==> src/rtl/vid_stream_rx_meas.sv <==
// Receive-side analyzer for a de/hs/vs pixel stream: measures per-frame width,
// height and channel checksum, counts frames and flags line-length / stray-de faults.
module vid_stream_rx_meas #(
  parameter int PIXEL_WIDTH = 8,
  parameter int CH_COUNT    = 3,
  parameter int CNT_WIDTH   = 13,
  parameter int SUM_WIDTH   = 32
) (
  input  logic                            clk,
  input  logic                            rst,
  input  logic [PIXEL_WIDTH*CH_COUNT-1:0] di_i,
  input  logic                            de_i,
  input  logic                            hs_i,
  input  logic                            vs_i,
  output logic [CNT_WIDTH-1:0]            width_o,
  output logic [CNT_WIDTH-1:0]            height_o,
  output logic [SUM_WIDTH-1:0]            sum_o,
  output logic [15:0]                     frame_cnt_o,
  output logic                            err_line_o,
  output logic                            err_de_o,
  output logic                            done_o
);

  typedef enum logic [1:0] {
    ST_SYNC   = 2'd0,
    ST_VBLANK = 2'd1,
    ST_ACTIVE = 2'd2
  } state_t;

  state_t                 r_state;
  state_t                 w_state_nxt;
  logic                   r_hs_d;
  logic [CNT_WIDTH-1:0]   r_pix_cnt;
  logic [CNT_WIDTH-1:0]   r_line_cnt;
  logic [CNT_WIDTH-1:0]   r_first_w;
  logic                   r_first_seen;
  logic [SUM_WIDTH-1:0]   r_sum_acc;
  logic                   r_err_line_acc;
  logic                   r_err_de_acc;

  logic                   w_active;
  logic                   w_frame_open;
  logic                   w_accept;
  logic                   w_de_err;
  logic                   w_line_close;
  logic                   w_line_counted;
  logic                   w_frame_close;
  logic [CNT_WIDTH-1:0]   w_pix_cnt_nxt;
  logic [CNT_WIDTH-1:0]   w_line_cnt_nxt;
  logic [CNT_WIDTH-1:0]   w_first_w_nxt;
  logic                   w_first_seen_nxt;
  logic [SUM_WIDTH-1:0]   w_sum_nxt;
  logic                   w_err_line_nxt;
  logic                   w_err_de_nxt;

  function automatic logic [CNT_WIDTH-1:0] sat_inc(input logic [CNT_WIDTH-1:0] v);
    return (&v) ? v : v + CNT_WIDTH'(1);
  endfunction

  function automatic logic [SUM_WIDTH-1:0] chan_sum(input logic [PIXEL_WIDTH*CH_COUNT-1:0] d);
    logic [SUM_WIDTH-1:0] s;
    s = '0;
    for (int c = 0; c < CH_COUNT; c++) begin
      s = s + SUM_WIDTH'(d[c*PIXEL_WIDTH +: PIXEL_WIDTH]);
    end
    return s;
  endfunction

  always_comb begin
    w_state_nxt = r_state;
    case (r_state)
      ST_SYNC:   if (!vs_i) w_state_nxt = ST_VBLANK;
      ST_VBLANK: if (vs_i)  w_state_nxt = ST_ACTIVE;
      ST_ACTIVE: if (!vs_i) w_state_nxt = ST_VBLANK;
      default:   w_state_nxt = ST_SYNC;
    endcase
  end

  assign w_active      = (r_state == ST_ACTIVE);
  assign w_frame_open  = (r_state == ST_VBLANK) & vs_i;
  assign w_accept      = w_active & de_i & ~hs_i & vs_i;
  assign w_de_err      = w_active & de_i & (hs_i | ~vs_i);
  assign w_frame_close = w_active & ~vs_i;

  // A line ends on an hs rise, or when vs drops while the line is still open;
  // both cases fold into "hs was low last cycle and the line is now over".
  assign w_line_close   = w_active & ~r_hs_d & (hs_i | ~vs_i);
  assign w_line_counted = w_line_close & (r_pix_cnt != '0);

  assign w_line_cnt_nxt   = w_line_counted ? sat_inc(r_line_cnt) : r_line_cnt;
  assign w_first_w_nxt    = (w_line_counted & ~r_first_seen) ? r_pix_cnt : r_first_w;
  assign w_first_seen_nxt = r_first_seen | w_line_counted;
  assign w_err_line_nxt   = r_err_line_acc |
                            (w_line_counted & r_first_seen & (r_pix_cnt != r_first_w));
  assign w_err_de_nxt     = r_err_de_acc | w_de_err;
  assign w_pix_cnt_nxt    = w_line_close ? '0 :
                            (w_accept ? sat_inc(r_pix_cnt) : r_pix_cnt);
  assign w_sum_nxt        = w_accept ? r_sum_acc + chan_sum(di_i) : r_sum_acc;

  always_ff @(posedge clk) begin
    if (rst) begin
      r_state        <= ST_SYNC;
      r_hs_d         <= 1'b1;
      r_pix_cnt      <= '0;
      r_line_cnt     <= '0;
      r_first_w      <= '0;
      r_first_seen   <= 1'b0;
      r_sum_acc      <= '0;
      r_err_line_acc <= 1'b0;
      r_err_de_acc   <= 1'b0;
      width_o        <= '0;
      height_o       <= '0;
      sum_o          <= '0;
      frame_cnt_o    <= '0;
      err_line_o     <= 1'b0;
      err_de_o       <= 1'b0;
      done_o         <= 1'b0;
    end else begin
      r_state <= w_state_nxt;
      r_hs_d  <= hs_i;
      done_o  <= 1'b0;

      if (w_frame_open) begin
        r_pix_cnt      <= '0;
        r_line_cnt     <= '0;
        r_first_w      <= '0;
        r_first_seen   <= 1'b0;
        r_sum_acc      <= '0;
        r_err_line_acc <= 1'b0;
        r_err_de_acc   <= 1'b0;
      end else if (w_active) begin
        r_pix_cnt      <= w_pix_cnt_nxt;
        r_line_cnt     <= w_line_cnt_nxt;
        r_first_w      <= w_first_w_nxt;
        r_first_seen   <= w_first_seen_nxt;
        r_sum_acc      <= w_sum_nxt;
        r_err_line_acc <= w_err_line_nxt;
        r_err_de_acc   <= w_err_de_nxt;
      end

      // Publish using the post-line-close values so a line ending on the
      // vs fall is still included in the reported geometry.
      if (w_frame_close) begin
        width_o     <= w_first_w_nxt;
        height_o    <= w_line_cnt_nxt;
        sum_o       <= w_sum_nxt;
        err_line_o  <= w_err_line_nxt;
        err_de_o    <= w_err_de_nxt;
        frame_cnt_o <= frame_cnt_o + 16'd1;
        done_o      <= 1'b1;
      end
    end
  end

endmodule
==> config.mk <==
export PLATFORM = asap7
export DESIGN_NAME = vid_stream_rx_meas
export DESIGN_NICKNAME = d
export VERILOG_FILES = /design/src/rtl/vid_stream_rx_meas.sv
export SDC_FILE = /design/constraint.sdc
export NUM_CORES = 1
export LEC_CHECK = 0
export BUFFER_PORTS_ARGS = -buffer_cell BUFx2_ASAP7_75t_R
export CORE_MARGIN = 1
export CORE_UTILIZATION = 40
export CORNER = WC
export CTS_BUF_LIST = BUFx4_ASAP7_75t_R
export DETAILED_ROUTE_END_ITERATION = 8
export PLACE_DENSITY = 0.63
export SLEW_MARGIN = 10
export SYNTH_ARGS = -nofsm -noshare
export SYNTH_HDL_FRONTEND = slang
export SYNTH_SLANG_ARGS = --single-unit
export TNS_END_PERCENT = 30
==> constraint.sdc <==
# times in ps, capacitances in fF
create_clock -name clk -period 1760 [get_ports clk]
set_input_delay 352 -clock clk [delete_from_list [all_inputs] [get_ports clk]]
set_output_delay 352 -clock clk [all_outputs]
set_load 2 [all_outputs]
### After elaboration in Yosys (flattened, before gate mapping)

Cells that the tools add are included.

| cells by class | value |
|---|---|
| mux-type cells | 11 |
| reduce and logical (&&, ||, !) cells | 9 |
| eq/ne operators | 6 |
| bitwise operators | 20 |
| $add $sub $neg | 6 |

Operator list:

| operator | count |
|---|---|
| $mux 13 | 6 |
| $add 32x10->32 | 1 |
| $mux 32 | 1 |
| $add 13x1->13 const B | 2 |
| $reduce_and 13->1 | 2 |
| $add 16x1->16 const B | 1 |
| $ne 13x13->1 | 1 |
| $reduce_bool 13->1 | 1 |
| $and 1x1->1 | 12 |
| $add 9x8->10 | 1 |
| $add 8x8->9 | 1 |
| $ne 2x2->1 const B | 3 |
| $mux 2 | 2 |
| $not 1->1 | 4 |
| $or 1x1->1 | 4 |
| $pmux 2 s2 | 1 |
| $reduce_or 2->1 | 2 |
| $reduce_and 3->1 | 1 |
| $eq 2x1->1 const B | 1 |
| $eq 2x2->1 const B | 1 |
| $logic_not 2->1 | 1 |
| $reduce_and 2->1 | 1 |
| $reduce_bool 2->1 | 1 |
| $mux 1 | 1 |

| word-level totals | value |
|---|---|
| logic and storage cells | 68 |
| register bits | 154 |
| output and inout bits | 77 |

### Longest topological paths before layout

Gate-level depths: netlist of the first run.

| depth | value |
|---|---|
| depth in word-level cells | 7 |
| depth in mapped cells | 14 |

### Worst setup path after synthesis of the first run

OpenSTA, ideal clock, no wires.

| timing path | value |
|---|---|
| path kind | in2reg |
| start point | input di_i[14] |
| end point | register r_sum_acc[12] |
| arrival time | 1,009.8 ps |
| cell stages on the path | 11 |
| library setup time | 28.1 ps |
| data required time | 1,731.9 ps |
| path buffers | 1 |
| path slack | 722.0 ps |
| path through | FAx1 -> INVx1 -> FAx1 -> XNOR2x2 -> OR4x1 -> OA211x2 -> OA22x2 -> BUFx2 -> OR4x1 -> XOR2x2 -> AND2x2 |

| between the ends | value |
|---|---|
| cells in the longest elaborated chain, start to end | 4 |

Ends and longest elaborated chain:

| item | RTL line | text |
|---|---|---|
| start: declaration | 11 | `input logic [PIXEL_WIDTH*CH_COUNT-1:0] di_i,` |
| $add 8x8->9 | 64 | `s = s + SUM_WIDTH'(d[c*PIXEL_WIDTH +: PIXEL_WIDTH]);` |
| $add 9x8->10 | 64 |  |
| $add 32x10->32 | 98 | `assign w_sum_nxt = w_accept ? r_sum_acc + chan_sum(di_i) : r_sum_acc;` |
| $mux 32 | 98 |  |
| end signal: assignment | 136 | `r_sum_acc <= w_sum_nxt;` |
| end: declaration | 37 | `logic [SUM_WIDTH-1:0] r_sum_acc;` |

Every way passes these cells.
A chain may end at the register's enable or synchronous reset.

### Worst setup path in the final report of the first run

| timing path | value |
|---|---|
| start point | input di_i[14] |
| end point | register r_sum_acc[16] |

The elaborated chain is that of the path after synthesis.

==> run summary, run 1 <==
The hold violation total from the final report came out at 0. The clock buffer count from CTS is 17. The worst hold path begins at r_err_de_acc$_SDFFE_PP0P_. After synthesis, the netlist uses 32 different library cells. The tree is rooted in a BUFx4. For this run the aggregate overflow at the end of global routing stands at 0.

The total via count after detailed routing came out at 7385. The repair_antennas step left the layout with diodes totalling 0. The flow ran to the end, and the final reports show no timing, DRC or antenna violations.

The largest vdd supply drop came out at 420 uV. In the final layout, flip-flops and latches occupy ~45 sq um. In the routed design, unresolved DRC markers number 0. The area of the placeable core came out at between 200 and 300 sq um. The clock skew after layout is 8.69 ps. In this run the horizontal extent of the chip is approximately 19 um.

The post-CTS setup buffer count came out at 0. DFFHQNx1 takes more of the synthesized area than any other cell. At the end of routability-driven placement, the weighted congestion stood at 0.535. The hold buffer count at cts came out at 0.

The overall global routing resource usage came out at under 10%. The first-pass detailed-route iteration total is 4. The overall die area came out at roughly 360 sq um. For this design the top-level I/O count stands at ~110. The multi-input combinational cells in the finished layout cover a total of ~59 sq um. The sum of net half-perimeters after detailed placement is ~1.5 mm. For this run, the leading register cell type out of synthesis is DFFHQNx1.

The initial cell density of the core came out at 40.7%. The detailed router finished its first iteration with approximately 170 violations. The share of the synthesized area in the top cell type came out at about two fifths. The H-tree was split into 4 levels. The clock sink count is 154. The count of state elements after synthesis came out at between 150 and 200.

The netlist area before placement is 115 sq um. The startpoint of the worst register-to-register path is r_sum_acc[6]$_SDFFE_PP0P_. The total cell area at the placement stage is between 100 and 150 sq um. The max-cap violation count is 0.

The number of max-slew violations in the final report came to 0. The count of nets left with antenna violations once routing finished came out at 0. In this run the static leakage power is 1.66 uW. The via count of the first global-routing pass came out at about 7000. The total number of nets in the final design came out at 999. The mean routed wirelength per cell came out at 1.89 um. In this run, placement finished with an instance count of 1059.

Sorting the synthesized cells by how often they occur yields 154 x DFFHQNx1, 129 x INVx1, 82 x BUFx2, 63 x OR3x1, 58 x NAND2x1. The synthesized instance count came out at a little over 900. The fmax is 1030 MHz. The time the worst path needs with I/O delays and setup came out at 972 ps. Entering global routing, the biggest net connects 48 pins. In the final timing run, aggregate negative setup slack is 0 ps. The transition time of the tightest slew-check pin is 233 ps.

The share of the clock period used by the worst path is a little under three fifths. The total of cells resized after clock tree synthesis is 0. By area the synthesized netlist is led by DFFHQNx1 39%, BUFx2 5.2%, INVx1 4.9%.

Input and output buffers added on the ports amount to ~110. The critical path in this run is classified as in -> reg. The register clock-pin slew on the reported worst setup and hold paths came out at approximately 38 ps.

The global-route wire length before repair came out at ~3.4 mm. STA classifies the critical path startpoint as an input port. The height of the die is about 19 um. Row generation in the floorplan step produced between 60 and 70 rows. In the final layout, the share of cells above drive strength 1 is between 30% and 40%. Relative to the synthesized area, the layout overhead comes to 7.60%. The most critical setup path has its startpoint at di_i[14]. Setup violations remaining at the end of the flow were counted as 0. TritonCTS built the clock tree. The yosys synthesis warning count came out at 1.

The final routed wirelength across all metal layers came out at about 2.1 mm. The maximum buffer depth of the clock tree came out at 2. The max-slew headroom at the worst pin is a little over a quarter.

Setup repair after global routing left no endpoint under its margin. The highest fanout seen on the critical path is 12. The data required time of the worst path came out at between 1500 and 2000 ps. The insertion delay to the later sink of the worst-skew pair is around 110 ps. For this design the ratio of total power to cell area is around 1200 nW/um^2.

In this run the worst hold path is classified as reg -> reg. The post-route cell area is roughly 120 sq um. After the flow finishes, the layout carries non-filler instances totaling about 1100. For this run, asynchronously set or reset flops after synthesis account for 0%. The worst setup path is captured at a flip-flop.

The worst hold slack is between 70 and 80 ps. A synthesized cell averages 0.127 sq um. The ratio of routed vias to standard cells is ~6.8. The most common cell in the synthesized netlist is DFFHQNx1.

The number of nets handed over by synthesis was 950. The sequential element share of the synthesized area came out at 39.0%. Data on the critical path arrives at its endpoint at about 1100 ps.

After filler insertion, the fill cell instance count of the layout stands at between 1000 and 1500.
## cells by family after synthesis
group,count (synthesis),synth area share [%]
simple gates,323,25.7
buf+inv,212,10.2
flops,154,39.0
compound gates,128,12.4
xor+xnor,67,9.34
fa+ha+maj,21,3.41
## cells in the final DEF (no fill, tap or decap), types with 2 or more instances in the layout
master      n
AND4x1     10
OA31x2      3
OA22x2      3
OAI21x1    15
OR5x1      17
FAx1       16
NOR3x1      2
AOI211x1    2
MAJx2       5
AND3x1     49
AO22x1      4
NOR2x1     29
AND2x2     50
OR3x1      63
DFFHQNx1  154
AOI21x1     9
OA211x2    36
XNOR2x2    34
NAND2x1    58
AO21x1     35
BUFx2     112
OR4x1      28
XOR2x2     32
INVx1     128
OR2x2      15
INVx2       7
BUFx4      19
OA21x2     18
NAND3x1     2
INVx4       4
## sequential cells by signal (all words and copies together), names as in the netlist
register and flops:
sum_o 32, done_o 1, r_line_cnt 13, height_o 13
r_first_seen 1, r_err_de_acc 1, frame_cnt_o 16, r_pix_cnt 13
err_line_o 1, r_err_line_acc 1, r_state 2, width_o 13
err_de_o 1, r_hs_d 1, r_first_w 13, r_sum_acc 32
## per-layer routing
| layer | track usage [%] | vias up | wire [um] |
|---|---|---|---|
| M1 | - | 3010 | - |
| M2 | 17.9 | 3989 | 958 |
| M3 | 12.7 | 331 | 902 |
| M4 | 2.10 | 55 | 154 |
| M5 | 1.93 | 0 | 45 |
| M6 | 0 | 0 | 0 |
| M7 | 0 | - | 0 |
## report_power, final
part           switching, uW  internal [uW]  leakage (uW)  total [uW]
registers              0.305           81.8         0.388        82.5
logic                   10.2           10.1          1.22        21.5
clock network           29.4           17.5        0.0462        47.0
## layout make-up
cell class	count	share of cell area, %
well taps	124	2.92
inverters	129	4.57
clock inverters	13	0.800
flip-flops and latches	154	36.2
multi-input cells	539	47.3
clock buffers	19	1.56
repair buffers	113	6.66
## critical path, cell delays in order
cell and delay [ps]:
BUFx2 27, FAx1 81, INVx1 26, FAx1 145, XNOR2x2 82, OR4x1 54
OA211x2 61, OA22x2 66, OR5x1 81, XOR2x2 53, AND2x2 28
## final timing paths
path	slack, ps	end	cells past startpoint
worst min register to register	77	r_err_de_acc$_SDFFE_PP0P_	1
worst min-delay path	77	r_err_de_acc$_SDFFE_PP0P_	1
worst max-delay path	788	r_sum_acc[16]$_SDFFE_PP0P_	11
worst max register to register	1029	r_sum_acc[16]$_SDFFE_PP0P_	9
## stage by stage
step | util [%] | total power, uW | worst slack, ps
2_1_floorplan | - | 105 | 722
3_3_place_gp | 42.8 | 108 | 675
3_5_place_dp | 42.8 | 108 | 671
4_1_cts | 43.8 | 152 | 792
5_1_grt | 43.8 | 155 | 772
6_report | 43.8 | 151 | 788
(Power assumes the default switching activity.)
==> run 2: changes to the inputs <==
Clock period 1760 ps to 930 ps, I/O delays scaled along.
==> run summary, run 2 (synthesis gave the netlist of run 1 again) <==
The worst slack at placement is ~10 ps. The fmax came out at around 1200 MHz. In the final layout, the share of cells above drive strength 1 is 35.6%. The wire-length estimate of the detail-placed layout is 1.51 mm.

The library cells used most frequently in the layout, excluding fill and tap cells, are 154 x DFFHQNx1, 128 x INVx1, 114 x BUFx2. The post-route cell area is around 130 sq um. The total cell area at the placement stage is 121 sq um. The die width came out at between 15 and 20 um.

The total area inside the core boundary comes to around 280 sq um. The worst hold path terminates at r_err_de_acc$_SDFFE_PP0P_. The global-route wire length before repair is roughly 3.4 mm.

The data required time of the worst path is just over 1000 ps. The time the worst path needs with I/O delays and setup is 802 ps. The category of the worst setup path capture point is a flip-flop. The hold violation total from the final report came to 0.

The static leakage is about 1.7 uW. Relative to the synthesized area, the layout overhead comes to 9.17%. The maximum buffer depth of the clock tree is 2.

The total via count after detailed routing came out at around 7500. The largest vdd supply drop came out at between 800 and 900 uV. The clock tree root driver cell is BUFx4. Entering global routing, the biggest net connects 59 pins.

In the final layout, the registers with the most flip-flops are r_sum_acc (32), sum_o (32), frame_cnt_o (16). After detailed routing, the number of remaining DRC violations is 0. The initialized floorplan defines 62 standard-cell rows. The slack of the worst reg-to-reg path came out at just under 200 ps. The startpoint identified for the worst register-to-register timing path is r_sum_acc[5]$_SDFFE_PP0P_.

The final routed wirelength across all metal layers is about 2.1 mm. The total of cells resized after clock tree synthesis came out at 0. The first TritonRoute pass finished after 4 iterations. In this run the remaining antenna-violating nets after routing total 0. The total setup violations reported at the end of the flow came out at 0. Setup repair after global routing left no endpoint under its margin.

The register clock-pin slew on the reported worst setup and hold paths is 42 ps. After detailed routing, the average wire length per cell comes to 1.94 um. The run finished with clean final reports. The quantity of I/O buffers inserted on ports came out at roughly 110. The via count of the first global-routing pass is approximately 6900. The endpoint arrival time on the critical path is 889 ps. The clock skew after layout is roughly 10 ps. Across the run, the number of max-cap violations was 0. Counting instances, the worst hold path has a depth of 1. The worst hold path begins at r_err_de_acc$_SDFFE_PP0P_. TritonCTS built the clock tree.

The ratio of routed vias to standard cells came out at between 6 and 7. The number of cells on the worst reg-to-reg path is 9. The end of the worst register-to-register path is r_sum_acc[20]$_SDFFE_PP0P_.

The overall global routing resource usage came out at 7.28%. The final critical-path setup slack is about 130 ps. The area occupied by multi-input gates is slightly below 60 sq um. The fill cell instance count of the final layout came out at roughly 1400. The initial cell density of the core came out at around 41%. The summed negative setup slack over all endpoints is 0 ps. The path class of the tightest hold or removal check is reg -> reg. The placer's final routability congestion estimate came out at 0.529.

The number of DRC markers in iteration 0 came out at 169. The most common library cell in the layout ignoring fill and taps is DFFHQNx1. The hold buffer count at cts came out at 0. In this run the vertical extent of the chip is between 15 and 20 um.

The clock sink count came out at about 150. The worst setup path is of the in -> reg kind. The number of max-slew violations in the final report is 0. The insertion delay to the later sink of the worst-skew pair is 116 ps. The repair_antennas step left the layout with diodes totalling 0. The count of H-tree levels built during CTS is 4. The worst hold slack came out at 78.4 ps.

The boundary pin count came out at 106. The transition time of the tightest slew-check pin came out at between 200 and 250 ps. The global route total overflow came out at 0. The share of the clock period used by the worst path came out at between 80% and 90%. The final core utilization came out at approximately 44%. The number of setup buffers added after CTS is 0. The total number of nets in the final design is between 1000 and 1500. In the final layout, flip-flops and latches occupy ~45 sq um. The highest fanout seen on the critical path is 12. In this run the tightest slew margin relative to its limit is 27.1%. Power spread over the standard cell area amounts to 2350 nW/um^2.

The overall die area is ~360 sq um. STA classifies the critical path startpoint as an input port. The clock buffer count from CTS came out at 17.
[run 2: changes by cell type in the layout (fill, tap and decap cells not counted), sizes merged]
cell and delta:
CKINVDC +6, INV -4
[run 2: worst max-delay path by stage]
stage,from,to
after global routing,di_i[9],r_sum_acc[17]$_SDFFE_PP0P_
final,di_i[15],r_sum_acc[20]$_SDFFE_PP0P_
after global placement,di_i[9],r_sum_acc[17]$_SDFFE_PP0P_
after floorplan,di_i[14],r_sum_acc[12]$_SDFFE_PP0P_
after CTS,di_i[12],r_sum_acc[20]$_SDFFE_PP0P_
after detailed placement,di_i[12],r_sum_acc[16]$_SDFFE_PP0P_
[run 2: final cells by class]
cell class,count,area share (%)
sequential,154,35.7
clock buffer,17,1.38
clock inverter,15,2.25
inverter,129,4.50
timing repair buffer,115,6.70
multi-input combinational,539,46.6
tap,124,2.88
[run 2: critical path, stage by stage]
cell and delay, ps:
BUFx2 19, INVx1 16, FAx1 131, INVx1 31, FAx1 91, XOR2x2 69
OR4x1 53, OA211x2 61, OA22x2 66, OR5x1 81, XOR2x2 53, AND2x2 28
[run 2: layer usage]
| metal | global-route usage [%] | vias up | wire [um] | part of all wire [%] |
|---|---|---|---|---|
| M1 | - | 3013 | - | - |
| M2 | 18.0 | 4104 | 973 | 46 |
| M4 | 2.40 | 51 | 141 | 6.7 |
| M7 | 0 | - | 0 | 0 |
| M6 | 0 | 0 | 0 | 0 |
| M5 | 1.74 | 0 | 42 | 2.0 |
| M3 | 13.5 | 322 | 960 | 45 |
[run 2: where the power goes]
part / switching [uW] / leakage [uW] / total [uW] / internal, uW
combinational: 19.5 / 1.23 / 40.1 / 19.4
sequential: 0.588 / 0.388 / 156 / 155
clock: 65.5 / 0.0557 / 100 / 34.7
[run 2: stage by stage]
step,power [uW],instances
finish,296,1093
global route,305,1093
CTS,298,1093
detailed placement,203,1061
global placement,202,1061
floorplan,197,905
==> run 3: changes to the inputs <==
Settings changed: PLACE_DENSITY 0.63 to unset, PLACE_DENSITY_LB_ADDON set to 0.15.
==> run summary, run 3 (synthesis gave the netlist of run 1 again) <==
The global-route wire length before repair is between 3 and 4 mm. The signal on the critical path passes through BUFx2 -> FAx1 -> INVx1 -> FAx1 -> OR3x1 -> INVx1 -> FAx1 -> MAJx2 -> MAJx2 -> OA21x2 -> OA21x2 -> OR5x1 -> XOR2x2 -> AND2x2. The post-route cell area came out at roughly 120 sq um. Clock tree synthesis inserted a total of 17 buffers. The hold violation total from the final report came out at 0.

Measured on the finished design, the core utilization comes to 43.9%. The M3 demand-to-capacity share in global routing is 13.1%. The data required time of the worst path is 1017 ps. In this run the remaining antenna-violating nets after routing total 0. The max-cap violation count is 0. Setup repair after global routing left no endpoint under its margin.

At the pin with the least slew margin, the transition time is 241 ps. After layout, the worst path uses between 80% and 90% of the clock period. The maximum cell stage delay along the critical path came out at 101 ps.

After floorplanning, the core was sized to cover 283 sq um. In the layout the commonest cells are 154 x DFFHQNx1, 128 x INVx1, 115 x BUFx2. The critical path contains buffers and inverters numbering 3 combined. The number of DRC markers in iteration 0 is 179.

The maximum buffer depth of the clock tree is 2. The worst setup path is launched from an input port. The repair_antennas step left the layout with diodes totalling 0. The most critical setup path has its endpoint at r_sum_acc[17]$_SDFFE_PP0P_.

The overall die area came out at between 300 and 400 sq um. The worst register-to-register path begins at r_sum_acc[1]$_SDFFE_PP0P_. The worst setup path is captured at a flip-flop.

The placed instances occupy a cell area of 121 sq um. The overall global routing resource usage is 7.18%. The via count of the first global-routing pass is around 6800. The count of H-tree levels built during CTS is 4.

The most repeated library cell on the critical path is FAx1. The total number of nets in the final design is 1002. The detailed router placed 7354 vias in this run. The sum of net half-perimeters after detailed placement came out at ~1.5 mm. Across the VDD grid, the largest voltage drop is about 720 uV. 106 I/O pins were placed. For this block, the routed nets add up to about 2.1 mm of wire. The highest fanout seen on the critical path is 11.

The placer's final routability congestion estimate came out at around 0.55. The die width came out at 19.0 um. In the global route stage, M4 resource usage came out at 2.24%. The instance count after placement with tap cells included came out at between 1000 and 1500. The area growth from synthesis to layout is 7.87%. The number of max-slew violations in the final report came to 0. The library cell used most frequently in the layout, excluding fill and tap cells, is DFFHQNx1. The number of cells on the worst reg-to-reg path came out at 12. The M2 layer usage reported by global route came out at 18.3%. Grouping stages by cell kind, the critical path spends the most delay in adder cells.

Entering global routing, the biggest net connects 77 pins. The endpoint arrival time on the critical path is ~900 ps. The run finished with clean final reports. The power density relative to cell area is 2310 nW/um^2. The post-detailed-route DRC marker count came out at 0.

The insertion delay to the later sink of the worst-skew pair is about 110 ps. The routed design could run at a clock period as short as 812 ps. The layer flagged by global routing as most heavily used is M2. After detailed routing, the number of vias per cell comes to approximately 6.7. The share of final-layout standard cells stronger than drive strength 1 came out at 35.7%.

Once the clock tree was built, the resizer swapped 0 gates to a different size. The fmax came out at between 1000 and 1500 MHz. The floorplan has 62 rows. The count of cells in the finished layout, fillers not included, comes to around 1100. The initial utilization of the core area, before any placement, comes to between 40% and 50%. The quantity of I/O buffers inserted on ports came out at approximately 110. The worst pin sits at a relative slew slack of between 20% and 30%. The tightest min-delay check is of the reg -> reg type. The register clock-pin slew on the reported worst setup and hold paths is 38 ps. The clock skew after layout is around 9.3 ps.

The global route total overflow is 0. The static leakage came out at about 1.7 uW. The cell sitting at the root of the clock tree is a BUFx4. The summed negative setup slack over all endpoints came out at 0 ps. The clock sink count is about 150. After layout, the design draws a total of 287 uW. The post-CTS setup buffer count came out at 0. TritonCTS built the clock tree. In this run, post-CTS hold repair placed 0 buffers. The largest registers in the layout are r_sum_acc (32), sum_o (32), frame_cnt_o (16).

The worst setup path startpoint is di_i[9]. The die is 19.0 um tall. The total setup violations reported at the end of the flow is 0. The first TritonRoute pass finished after 4 iterations. The endpoint identified for the worst register-to-register timing path is r_sum_acc[17]$_SDFFE_PP0P_. The number of gates on the worst path with buffers counted came out at 14. After detailed routing, the average wire length per cell comes to 1.92 um. The master of the slowest instance on the critical path is FAx1. For flop-to-flop paths, the worst setup slack is approximately 200 ps. The classification of the worst setup path is in -> reg.
-- run 3: power breakdown --
group          switching [uW]  internal [uW]  leakage, uW  total [uW]
clock network            59.5           31.9       0.0482        91.5
registers               0.581            155        0.388         156
logic                    19.5           19.5         1.23        40.2
total                    79.5            206         1.66         287
-- run 3: through the flow --
stage | setup slack, ps | hold WS [ps]
detailed placement | 3.81 | 77.9
finish | 118 | 76.9
floorplan | 58.0 | 75.0
global route | 104 | 83.2
CTS | 122 | 77.6
global placement | 17.2 | 77.3
-- run 3: per-layer routing --
| metal | up-vias | share of wire, % | wire length (um) |
|---|---|---|---|
| M7 | - | 0 | 0 |
| M6 | 0 | 0 | 0 |
| M5 | 0 | 1.7 | 36 |
| M4 | 58 | 5.9 | 124 |
| M3 | 291 | 45 | 946 |
| M2 | 3990 | 47 | 996 |
| M1 | 3015 | - | - |
-- run 3: final cells by class --
| type | instances | area (sq um) |
|---|---|---|
| clock buffers | 17 | 1.74 |
| clock inverters | 15 | 1.27 |
| multi-input cells | 539 | 58.6 |
| well taps | 124 | 3.62 |
| flip-flops and latches | 154 | 44.9 |
| repair buffers | 116 | 8.50 |
| inverters | 129 | 5.66 |
| fillers | 1490 | 159 |
-- run 3: worst min-delay path by stage --
stage	startpoint	to	slack, ps	cells after the start
3_3_place_gp	r_err_de_acc$_SDFFE_PP0P_	r_err_de_acc$_SDFFE_PP0P_	77	1
4_1_cts	r_err_de_acc$_SDFFE_PP0P_	r_err_de_acc$_SDFFE_PP0P_	78	1
6_report	r_err_de_acc$_SDFFE_PP0P_	r_err_de_acc$_SDFFE_PP0P_	77	1
2_1_floorplan	r_err_de_acc$_SDFFE_PP0P_	r_err_de_acc$_SDFFE_PP0P_	75	1
3_5_place_dp	r_err_de_acc$_SDFFE_PP0P_	r_err_de_acc$_SDFFE_PP0P_	78	1
5_1_grt	r_err_de_acc$_SDFFE_PP0P_	r_err_de_acc$_SDFFE_PP0P_	83	1
